===== src/rtl/id_ex_stage.sv =====
// ID/EX pipeline register: captures one decoded instruction per cycle, forwards
// EX/MEM and MEM/WB results into the ALU operands and detects load-use hazards.
module id_ex_stage #(
    parameter int unsigned XLEN   = 32,
    parameter logic [3:0]  NOP_OP = 4'b0000
) (
    input  logic            clk,
    input  logic            reset,
    input  logic            id_valid,
    input  logic [XLEN-1:0] id_pc,
    input  logic [XLEN-1:0] id_rs1_val,
    input  logic [XLEN-1:0] id_rs2_val,
    input  logic [4:0]      id_rs1,
    input  logic [4:0]      id_rs2,
    input  logic [4:0]      id_rd,
    input  logic            id_use_rs1,
    input  logic            id_use_rs2,
    input  logic [XLEN-1:0] id_imm,
    input  logic [3:0]      id_alu_op,
    input  logic            id_sel_a,
    input  logic            id_sel_b,
    input  logic            id_reg_write,
    input  logic            id_mem_read,
    input  logic            id_mem_write,
    input  logic [4:0]      exmem_rd,
    input  logic            exmem_reg_write,
    input  logic [XLEN-1:0] exmem_result,
    input  logic [4:0]      memwb_rd,
    input  logic            memwb_reg_write,
    input  logic [XLEN-1:0] memwb_result,
    input  logic            flush,
    input  logic            hold,
    output logic            stall_out,
    output logic [XLEN-1:0] alu_a,
    output logic [XLEN-1:0] alu_b,
    output logic [3:0]      alu_op,
    output logic [XLEN-1:0] ex_store_data,
    output logic            ex_valid,
    output logic [4:0]      ex_rd,
    output logic            ex_reg_write,
    output logic            ex_mem_read,
    output logic            ex_mem_write
);

    typedef struct packed {
        logic            valid;
        logic [XLEN-1:0] pc;
        logic [XLEN-1:0] rs1_val;
        logic [XLEN-1:0] rs2_val;
        logic [XLEN-1:0] imm;
        logic [4:0]      rs1;
        logic [4:0]      rs2;
        logic [4:0]      rd;
        logic            use_rs1;
        logic            use_rs2;
        logic [3:0]      op;
        logic            sel_a;
        logic            sel_b;
        logic            reg_write;
        logic            mem_read;
        logic            mem_write;
    } ex_t;

    ex_t             ex_q, ex_d, bubble_c, load_c;
    logic            lu_c;
    logic [XLEN-1:0] fwd_rs1_c, fwd_rs2_c;

    // Load in EX whose destination is read by the instruction in ID.
    assign lu_c = ex_q.valid & ex_q.mem_read & (ex_q.rd != 5'd0) & id_valid &
                  ((id_use_rs1 & (id_rs1 == ex_q.rd)) |
                   (id_use_rs2 & (id_rs2 == ex_q.rd)));

    assign stall_out = (lu_c | hold) & ~flush;

    always_comb begin
        bubble_c    = '0;
        bubble_c.op = NOP_OP;

        load_c           = '0;
        load_c.valid     = id_valid;
        load_c.pc        = id_pc;
        load_c.rs1_val   = id_rs1_val;
        load_c.rs2_val   = id_rs2_val;
        load_c.imm       = id_imm;
        load_c.rs1       = id_rs1;
        load_c.rs2       = id_rs2;
        load_c.rd        = id_rd;
        load_c.use_rs1   = id_use_rs1;
        load_c.use_rs2   = id_use_rs2;
        load_c.op        = id_alu_op;
        load_c.sel_a     = id_sel_a;
        load_c.sel_b     = id_sel_b;
        load_c.reg_write = id_reg_write & id_valid;
        load_c.mem_read  = id_mem_read  & id_valid;
        load_c.mem_write = id_mem_write & id_valid;

        ex_d = ex_q;
        if (flush) begin
            ex_d = bubble_c;
        end else if (hold) begin
            ex_d = ex_q;
        end else if (lu_c) begin
            ex_d = bubble_c;
        end else begin
            ex_d = load_c;
        end
    end

    always_ff @(posedge clk) begin
        if (reset) begin
            ex_q <= bubble_c;
        end else begin
            ex_q <= ex_d;
        end
    end

    // EX/MEM wins over MEM/WB; x0 and unused source registers never forward.
    always_comb begin
        fwd_rs1_c = ex_q.rs1_val;
        if (ex_q.use_rs1 && exmem_reg_write && (exmem_rd != 5'd0) && (exmem_rd == ex_q.rs1)) begin
            fwd_rs1_c = exmem_result;
        end else if (ex_q.use_rs1 && memwb_reg_write && (memwb_rd != 5'd0) && (memwb_rd == ex_q.rs1)) begin
            fwd_rs1_c = memwb_result;
        end

        fwd_rs2_c = ex_q.rs2_val;
        if (ex_q.use_rs2 && exmem_reg_write && (exmem_rd != 5'd0) && (exmem_rd == ex_q.rs2)) begin
            fwd_rs2_c = exmem_result;
        end else if (ex_q.use_rs2 && memwb_reg_write && (memwb_rd != 5'd0) && (memwb_rd == ex_q.rs2)) begin
            fwd_rs2_c = memwb_result;
        end
    end

    assign alu_a         = ex_q.sel_a ? ex_q.pc  : fwd_rs1_c;
    assign alu_b         = ex_q.sel_b ? ex_q.imm : fwd_rs2_c;
    assign ex_store_data = fwd_rs2_c;
    assign alu_op        = ex_q.op;
    assign ex_valid      = ex_q.valid;
    assign ex_rd         = ex_q.rd;
    assign ex_reg_write  = ex_q.reg_write;
    assign ex_mem_read   = ex_q.mem_read;
    assign ex_mem_write  = ex_q.mem_write;

endmodule


===== config.mk =====
export PLATFORM = asap7
export DESIGN_NAME = id_ex_stage
export DESIGN_NICKNAME = d
export VERILOG_FILES = /design/src/rtl/id_ex_stage.sv
export SDC_FILE = /design/constraint.sdc
export NUM_CORES = 1
export LEC_CHECK = 0
export BUFFER_PORTS_ARGS = -buffer_cell BUFx2_ASAP7_75t_R
export CAP_MARGIN = 15
export CORE_MARGIN = 1
export CORE_UTILIZATION = 25
export CORNER = TC
export CTS_CLUSTER_DIAMETER = 15
export DETAILED_ROUTE_END_ITERATION = 12
export GPL_ROUTABILITY_DRIVEN = 1
export SYNTH_ARGS = -nofsm -noshare
export SYNTH_HDL_FRONTEND = slang
export SYNTH_SLANG_ARGS = --single-unit

===== constraint.sdc =====
# times in ps, capacitances in fF
create_clock -name clk -period 480 [get_ports clk]
set_input_delay 24 -clock clk [delete_from_list [all_inputs] [get_ports clk]]
set_output_delay 24 -clock clk [all_outputs]
set_load 2 [all_outputs]

==> run metrics, run 1 <==
storage element area 45.24 µm²; worst r2r src ex_rd[3]; RePlAce Congestion 0.5798; Port Buffers 344; FP Rows 82; largest cells by area after synthesis DFFHQNx1, AO32x1, INVx1; minimum clock period 468.8 ps; Peak VDD IR 0.002203 V; Top cell by count, worst path OR4x1; worst setup path start ex_q[21]; dominant cell by count in the synthesized netlist INVx1; Crit Path Class flip-flop to output pin; Multi-input gate area 59.40 µm²; worst slew pin tran 331.5 ps; post-detailed-route wirelength per cell 2.612 µm; compound-gate portion of the synthesized area 39.49%; post-DR vias/cell 7.088; worst hold path class input pin to flip-flop; number of hold violations in the final report 0; CP max FO 37; Initial DRT Pass Iterations 4; largest net degree at the start of global routing 154; Detailed Route WL 5.072 mm; TritonCTS Buffers 17; Max clock buf depth 2; Die Span Y 24.25 µm; RSZ-0062 raised after global routing yes; fin util 38.70%; total track usage 9.942%; XOR/XNOR Fraction of Synth Area 3.347%; # fillers 2387; Clock Latency Late Sink 95 ps; status finished, violations left; Initial DRC Count 324; initial core utilization 25.18%; Fmax achieved 2.133 GHz; CP cell instances AND2x2 -> OR4x1 -> OR4x1 -> BUFx6f -> OA211x2 -> OAI22x1 -> BUFx2; share of cells above drive strength 1 55.91%; pwr dens 5680 mW/mm²; Synth top area share 36.54%; fin cells 1942; Syn Area/Cell 0.1252 µm²; Root Buffer BUFx8; dpl cells 1404; slew margin rel. -3.578%; Area growth syn-to-layout 53.70%; Die W 24.25 µm; min-delay src id_rs2_val[31]; Worst EP required 456 ps; post-synthesis adder-cell area fraction 0%; post-synthesis cell type count 34; Crit-path slowest cell OA211x2; post-synthesis sequential area ratio 36.54%; Post-Route Skew 21.78 ps; Final Net Count 2002; Synth area leader DFFHQNx1; Residual DRC 0; largest family of logic cells by synthesized area compound AO/OA/AOI/OAI gates; FF-to-FF path depth 7; placed cell area 145.8 µm²; Synthesis Warnings 1; Hold Path Stages 5; simple-gate area share of the yosys netlist 5.009%; Tcrit/Tclk final 97.66%; Die ar. 587.8 µm²; Synth Cell Area 123.7 µm²; WP buf/inv 2; final HPWL from detailed placement 3.367 mm; failing checks slew limit; H-tree depth 4; Primary FF master, synth DFFHQNx1; critical path's largest stage delay 67 ps; Ports 345; Syn Inst Count 988; Syn Nets 1223; Reg clk slew, reported paths 13 ps; first-pass GRT wire length 7.032 mm; vias 13770; Max Cap Viol 0; Setup-failing EPs final 0; TritonCTS clock tree done; Worst path depth 7; Final Max Slew Viols 31; antenna cells 0; Routed Antenna Nets 0; Critical Path Sink Type output pin; core area 491.4 µm²; Top delay family on crit path simple AND/OR/NAND/NOR gates; startpoint types flip-flop; Synth top cells by count INVx1, AO32x1, DFFHQNx1; Overflow after GRT 0; post-route design area 190.1 µm²; Worst Path Arrival 445 ps; vias in the first global route 12050; ys async rst share 0%; post-synthesis register bit count 155; Static Leak 182.4 nW; clk sinks 155
-- cell families after synthesis --
group	after synthesis
simple gates	60
flops	155
buf+inv	330
compound gates	418
xor+xnor	25
-- worst min-delay path: cells and delay by family --
| kind | cells | cell delay (ps) |
|---|---|---|
| AO/OA/AOI/OAI | 1 | 18 |
| buffers and inverters | 4 | 68 |
-- report_power, final --
part	internal, W	total, W	switching [W]
clock network	0.000290	0.000464	0.000174
registers	0.000400	0.000410	0.0000101
logic	0.000113	0.000205	0.0000916
-- layout make-up --
cell class              instances  area share [%]
clock buffers                  26           3.489
clock inverters                 4          0.1687
inverters                     221           5.092
multi-input cells             504           31.24
flip-flops and latches        155           23.79
well taps                     164           2.515
repair buffers                868           33.70
-- cells in the final DEF (no fill, tap or decap), types with 3 or more instances in the layout --
cell	n
BUFx16f	16
AO21x1	65
BUFx2	849
BUFx4f	6
INVx3	3
AOI21x1	33
INVx1	220
XNOR2x2	4
BUFx6f	5
DFFHQNx1	153
AO32x1	155
OAI21x1	32
XOR2x2	12
NAND2x1	4
OA211x2	64
OAI22x1	65
XNOR2x1	7
AND2x2	4
OR4x1	36
BUFx3	13
-- registers in the layout (all words and copies together) (netlist names) --
signal	flops
ex_mem_read	1
alu_op	4
ex_mem_write	1
ex_reg_write	1
ex_rd	5
ex_valid	1
ex_q	142
-- per-layer routing --
layer	global-route usage, %	wire, µm	vias to the layer above
M5	3.474	224	0
M6	0	0	0
M3	19.46	2431	1035
M7	0	0	-
M2	21.20	1822	7352
M1	-	-	5148
M4	4.575	594	230
-- timing repair --
action,4_1_cts,5_1_grt
pin swaps,1,2
cloned,1,0
setup buffers,0,4
resized for setup,0,11
hold buffers,288,215
endpoints found under the hold margin,155,75
endpoints found under the setup margin,22,80
-- through the flow --
stage               setup TNS, ps  hold slack, ps  setup WS [ps]  power (W)
detailed placement              0           43.31          88.03  0.0005622
global route               -2.650         -0.2449         -2.633   0.001110
CTS                             0          -41.79          4.469   0.001057
finish                          0           3.561          11.23   0.001080
global placement                0           43.28          92.49  0.0005612
floorplan                       0           30.95          186.4  0.0005061
-- path summary, 6_finish.rpt --
| path | end | slack, ps |
|---|---|---|
| worst max-delay path | alu_a[17] | 11 |
| worst min-delay path | ex_q[89] | 4 |
| worst max register to register | ex_q[42] | 75 |
| worst min register to register | ex_reg_write | 82 |
No activity file was read; power rests on OpenSTA's default activity.
==> run 2: changes to the inputs <==
--- a/config.mk
+++ b/config.mk
@@ -13,6 +13,7 @@
 export CTS_CLUSTER_DIAMETER = 15
 export DETAILED_ROUTE_END_ITERATION = 12
 export GPL_ROUTABILITY_DRIVEN = 1
+export SETUP_SLACK_MARGIN = 40.0
 export SYNTH_ARGS = -nofsm -noshare
 export SYNTH_HDL_FRONTEND = slang
 export SYNTH_SLANG_ARGS = --single-unit
==> constraint.sdc (replaced) <==
# times in ps, capacitances in fF
create_clock -name clk -period 440 [get_ports clk]
set_input_delay 22 -clock clk [delete_from_list [all_inputs] [get_ports clk]]
set_output_delay 22 -clock clk [all_outputs]
set_load 2 [all_outputs]
==> run 2 against run 1 <==
  * The run now ends clean
  * Non-clock buffer count rose by 9
  * Global-route usage increased by 0.59 points
  * Via count increased by 1.6%
  * Cell area grew 4.7%
  * Critical endpoint is now alu_b[17]
  * Critical path type unchanged
==> run metrics, run 2 (synthesized netlist as in run 1, its figures left out) <==
status completed (was finished, violations left); Crit-path slowest cell DFFHQNx1 (was OA211x2); vias in the first global route 12420 (was 12050); WP buf/inv 2 (unchanged); CP cell instances XNOR2x2 -> OR4x2 -> BUFx6f -> OR3x2 -> OA211x2 -> OAI22x1 -> BUFx3 (was AND2x2 -> OR4x1 -> OR4x1 -> BUFx6f -> OA211x2 -> OAI22x1 -> BUFx2); Static Leak 205.7 nW (was 182.4 nW); Peak VDD IR 0.002702 V (was 0.002203 V); post-DR vias/cell 7.147 (was 7.088); RePlAce Congestion 0.5756 (was 0.5798); clk sinks 155 (unchanged); dpl cells 1409 (was 1404); total length of routed M4 wires 600 µm (was 594 µm); Setup TNS 0 ps (unchanged); Clock Latency Late Sink 89 ps (was 95 ps); total track usage 10.53% (was 9.942%); clock share of power 48.9% (was 43.0%); Initial DRT Pass Iterations 4 (unchanged); Comb pwr share 17.6% (was 19.0%); share of cells above drive strength 1 56.44% (was 55.91%); Fmax achieved 2.276 GHz; Root Buffer BUFx8 (unchanged); Reg power frac 33.5% (was 38.0%); Die Span Y 24.25 µm (unchanged); RSZ-0062 raised after global routing yes (unchanged); Largest register FFs 142 (unchanged); Net Sw Power 0.0003323 W (was 0.0002758 W); Tcrit/Tclk final 99.86%; fin cells 1957 (was 1942); final HPWL from detailed placement 3.422 mm (was 3.367 mm); Die ar. 587.8 µm² (unchanged); post-detailed-route wirelength per cell 2.750 µm (was 2.612 µm); largest net degree at the start of global routing 154 (unchanged); P_int 0.001001 W (was 0.0008039 W); Max Cap Viol 0 (unchanged); TritonCTS clock tree done (unchanged); Worst EP required 418 ps (was 456 ps); Residual DRC 0 (unchanged); Area growth syn-to-layout 60.97% (was 53.70%); worst hold path class input pin to flip-flop (unchanged); minimum clock period 439.4 ps; Port Buffers 344 (unchanged); WL M2 1.941 mm (was 1.822 mm); Top delay family on crit path simple AND/OR/NAND/NOR gates (unchanged); Routed Antenna Nets 0 (unchanged); most frequent cells in the layout BUFx2, INVx1, AO32x1 (unchanged); TritonCTS Buffers 17 (unchanged); Ports 345 (unchanged); core area 491.4 µm² (unchanged); Crit Path Class flip-flop to output pin (unchanged); number of hold violations in the final report 0 (unchanged); Detailed Route WL 5.382 mm (was 5.072 mm); Setup-failing EPs final 0 (unchanged); Critical Path Sink Type output pin (unchanged); M3 wire length 2.632 mm (was 2.431 mm); Post-Route Skew 14.09 ps (was 21.78 ps); Overflow after GRT 0 (unchanged); CP max FO 8 (was 37); most common cell after layout, fill and taps aside BUFx2 (unchanged); H-tree depth 4 (unchanged); antenna cells 0 (unchanged); pwr dens 6698 mW/mm² (was 5680 mW/mm²); sw frac 24.92% (was 25.54%); Final Net Count 2015 (was 2002); Max clock buf depth 2 (unchanged); Final Max Slew Viols 0 (was 31); critical path's largest stage delay 64 ps (was 67 ps); Worst Path Arrival 417 ps (was 445 ps); initial core utilization 25.18% (unchanged); FP Rows 82 (unchanged); vias 13990 (was 13770); first-pass GRT wire length 7.453 mm (was 7.032 mm); Die W 24.25 µm (unchanged); Reg clk slew, reported paths 16 ps (was 13 ps); startpoint types flip-flop (unchanged); Initial DRC Count 211 (was 324); worst slew pin tran 318.9 ps (was 331.5 ps); slew margin rel. 0.3401% (was -3.578%); register name with the most flops ex_q (unchanged)
==> run 2: changes by cell type in the layout (fill, tap and decap cells not counted), moves of 5 or more <==
cell,change
BUFx12f,+5
BUFx2,-123
BUFx24,+7
BUFx3,+97
BUFx6f,+25
==> run 2: worst paths after layout <==
kind	start	slack (ps)	end	cells past startpoint
min	id_rs1_val[26]	3	ex_q[116]	5
max reg2reg	ex_rd[2]	70	ex_q[60]	7
min reg2reg	ex_reg_write	83	ex_reg_write	3
max	ex_q[18]	0.6	alu_b[17]	7
==> run 2: layout make-up <==
| class | instances | area, µm² |
|---|---|---|
| clock inverter | 6 | 1.341 |
| clock buffer | 26 | 8.602 |
| multi-input combinational | 508 | 59.98 |
| sequential | 155 | 45.24 |
| fill | 2414 | 292.2 |
| inverter | 221 | 9.681 |
| tap | 164 | 4.782 |
| timing repair buffer | 877 | 69.50 |
==> run 2: layer usage <==
metal,vias up,GRT usage (%),part of all wire [%]
M7,-,0,0
M6,0,0,0
M5,2,3.447,3.9
M4,191,4.780,11
M3,1043,21.04,49
M2,7562,22.23,36
M1,5188,-,-
==> run 2: per-stage QoR <==
stage | total power, W | setup WS [ps] | utilization [%] | area (µm²) | hold WS, ps
global route | 0.001363 | -15.97 | 40.53 | 199.1 | -0.5330
global placement | 0.0006136 | 66.01 | 29.80 | 146.4 | 41.30
CTS | 0.001308 | -3.303 | 37.30 | 183.3 | -43.10
floorplan | 0.0005521 | 148.4 | - | 123.7 | 28.95
finish | 0.001334 | 0.6151 | 40.53 | 199.1 | 3.385
detailed placement | 0.0006146 | 60.47 | 29.80 | 146.4 | 41.49
==> run 2: what timing repair did <==
action                                  in CTS  in global routing
setup buffers                               16                  9
hold buffers                               294                185
cloned                                       8                  3
endpoints found under the setup margin      96                 96
pin swaps                                   47                 38
endpoints found under the hold margin      155                 58
gates resized for setup                    144                 16
==> run 2: tightest hold or removal path, stage by stage <==
cell	delay, ps
BUFx2	15
BUFx2	17
BUFx2	17
AO32x1	18
BUFx2	18
==> run 2: power groups by stage <==
stage | Combinational, W | Clock (W) | Sequential, W
4_1_cts | 0.000204 | 0.000657 | 0.000447
3_5_place_dp | 0.000155 | 0 | 0.000459
2_1_floorplan | 0.0000953 | 0 | 0.000457
5_1_grt | 0.000244 | 0.000672 | 0.000447
6_report | 0.000234 | 0.000653 | 0.000447
3_3_place_gp | 0.000154 | 0 | 0.000459
==> run 3: changes to the inputs <==
--- a/config.mk
+++ b/config.mk
@@ -5,14 +5,15 @@
 export SDC_FILE = /design/constraint.sdc
 export NUM_CORES = 1
 export LEC_CHECK = 0
-export BUFFER_PORTS_ARGS = -buffer_cell BUFx2_ASAP7_75t_R
 export CAP_MARGIN = 15
 export CORE_MARGIN = 1
 export CORE_UTILIZATION = 25
 export CORNER = TC
 export CTS_CLUSTER_DIAMETER = 15
 export DETAILED_ROUTE_END_ITERATION = 12
+export DONT_BUFFER_PORTS = 1
 export GPL_ROUTABILITY_DRIVEN = 1
+export REMOVE_ABC_BUFFERS = 1
 export SETUP_SLACK_MARGIN = 40.0
 export SYNTH_ARGS = -nofsm -noshare
 export SYNTH_HDL_FRONTEND = slang
==> run 3 against run 2 <==
  * The flow now finishes with violations (hold timing)
  * First-iteration DRC count up 59%
  * Clock-buffer cell count down 3
  * Non-clock buffer count down 339
  * Clock skew down 0.64 ps
  * Fmax up 5.7%
  * Register-to-register slack worse by 35 ps
  * Via count down 10%
  * Largest power group unchanged
==> run metrics, run 3 (synthesized netlist as in run 1, its figures left out) <==
worst slew pin tran 241.9 ps (was 318.9 ps); Port Buffers 0 (was 344); most frequent cells in the layout BUFx2, INVx1, AO32x1 (unchanged); RePlAce Congestion 0.5657 (was 0.5756); RSZ-0062 raised after global routing yes (unchanged); core area 491.4 µm² (unchanged); Die ar. 587.8 µm² (unchanged); CP max FO 8 (unchanged); number of hold violations in the final report 92 (was 0); Peak VDD IR 0.002843 V (was 0.002702 V); Fmax achieved 2.406 GHz (was 2.276 GHz); status finished, violations left (was completed); Final WS setup 24.44 ps (was 0.6151 ps); TritonCTS Buffers 17 (unchanged); Die W 24.25 µm (unchanged); Worst Path Arrival 394 ps (was 417 ps); clk sinks 155 (unchanged); Tcrit/Tclk final 94.44% (was 99.86%); final HPWL from detailed placement 2.843 mm (was 3.422 mm); Final Net Count 1674 (was 2015); DP Worst Slack 79.74 ps (was 60.47 ps); Clock Latency Late Sink 88 ps (was 89 ps); # fillers 2199 (was 2414); Residual DRC 0 (unchanged); Setup-failing EPs final 0 (unchanged); post-detailed-route wirelength per cell 3.083 µm (was 2.750 µm); slew margin rel. 24.42% (was 0.3401%); Setup TNS 0 ps (unchanged); Initial DRT Pass Iterations 4 (unchanged); Detailed Route WL 4.979 mm (was 5.382 mm); Final Max Slew Viols 0 (unchanged); TritonCTS clock tree done (unchanged); Critical Path Sink Type output pin (unchanged); Max clock buf depth 2 (unchanged); total length of routed M4 wires 708 µm (was 600 µm); antenna cells 0 (unchanged); register name with the most flops ex_q (unchanged); Root Buffer BUFx8 (unchanged); Die Span Y 24.25 µm (unchanged); startpoint types flip-flop (unchanged); Crit Path Class flip-flop to output pin (unchanged); minimum clock period 415.6 ps (was 439.4 ps); Largest register FFs 142 (unchanged); hold slack final -45.21 ps (was 3.385 ps); worst hold path class input pin to flip-flop (unchanged); WL M2 1.741 mm (was 1.941 mm); Post-Route Skew 13.45 ps (was 14.09 ps); initial core utilization 25.18% (unchanged); share of cells above drive strength 1 46.11% (was 56.44%); Initial DRC Count 336 (was 211); total track usage 9.387% (was 10.53%); Max Cap Viol 0 (unchanged); Worst EP required 418 ps (about the same); Area growth syn-to-layout 37.44% (was 60.97%); H-tree depth 4 (unchanged); Static Leak 169.0 nW (was 205.7 nW); vias 12550 (was 13990); Routed Antenna Nets 0 (unchanged); Overflow after GRT 0 (unchanged); Ports 345 (unchanged); M3 wire length 2.292 mm (was 2.632 mm); first-pass GRT wire length 6.492 mm (was 7.453 mm); failing checks hold timing; most common cell after layout, fill and taps aside BUFx2 (unchanged); FP Rows 82 (unchanged); vias in the first global route 10390 (was 12420); largest net degree at the start of global routing 154 (unchanged); post-DR vias/cell 7.773 (was 7.147); pwr dens 6839 mW/mm² (was 6698 mW/mm²); Reg clk slew, reported paths 14 ps (was 16 ps)
-- run 3: path summary, 6_finish.rpt --
check	slack, ps	end	from	depth (start not counted)
setup / recovery	24	alu_b[22]	ex_q[16]	5
hold / removal	-45	ex_q[51]	id_imm[25]	2
setup reg to reg	35	ex_q[127]	ex_rd[3]	7
hold reg to reg	70	ex_q[69]	ex_q[69]	2
-- run 3: per-stage QoR --
stage	power [W]	hold WS, ps	instances	instance area (µm²)	utilization, %
2_1_floorplan	0.0005391	28.98	879	114.1	-
3_3_place_gp	0.0005509	24.61	1061	120.9	24.60
3_5_place_dp	0.0005522	24.59	1061	120.9	24.60
4_1_cts	0.001129	-59.75	1341	149.1	30.34
5_1_grt	0.001192	-49.71	1615	170.0	34.60
6_report	0.001163	-45.21	1615	170.0	34.60
-- run 3: layer usage --
layer	GRT usage, %	vias up	share of wire [%]
M1	-	4497	-
M2	20.19	6626	35
M3	17.57	1213	46
M4	5.183	217	14
M5	3.281	0	4.7
M6	0	0	0
M7	0	-	0
-- run 3: where the power goes --
part	total [W]	leakage, nW	internal [W]	switching, W
registers	0.000446	34.5	0.000436	0.0000103
logic	0.000166	123	0.0000902	0.0000760
clock network	0.000550	11.8	0.000342	0.000208
total	0.00116	169	0.000868	0.000295
-- run 3: worst max-delay path, cell delays in order (launching register included) --
cell and delay, ps:
DFFHQNx1 65, XNOR2x2 40, OR4x2 58, OR3x4 63
OA211x2 52, OAI22x1 21
-- run 3: layout make-up --
type | count | area, µm² | area share, %
multi-input combinational | 506 | 59.63 | 35.07
sequential | 155 | 45.24 | 26.61
timing repair buffer | 538 | 43.04 | 25.31
inverter | 221 | 9.681 | 5.694
clock buffer | 23 | 6.823 | 4.013
tap | 164 | 4.782 | 2.813
clock inverter | 8 | 0.8311 | 0.4888
-- run 3: repair_timing --
action | CTS | global route
cloned | 10 | 1
setup buffers | 15 | 1
hold endpoints to repair | 155 | 155
endpoints found under the setup margin | 96 | 96
resized for setup | 49 | 15
pin swaps | 33 | 40
hold buffers | 224 | 271
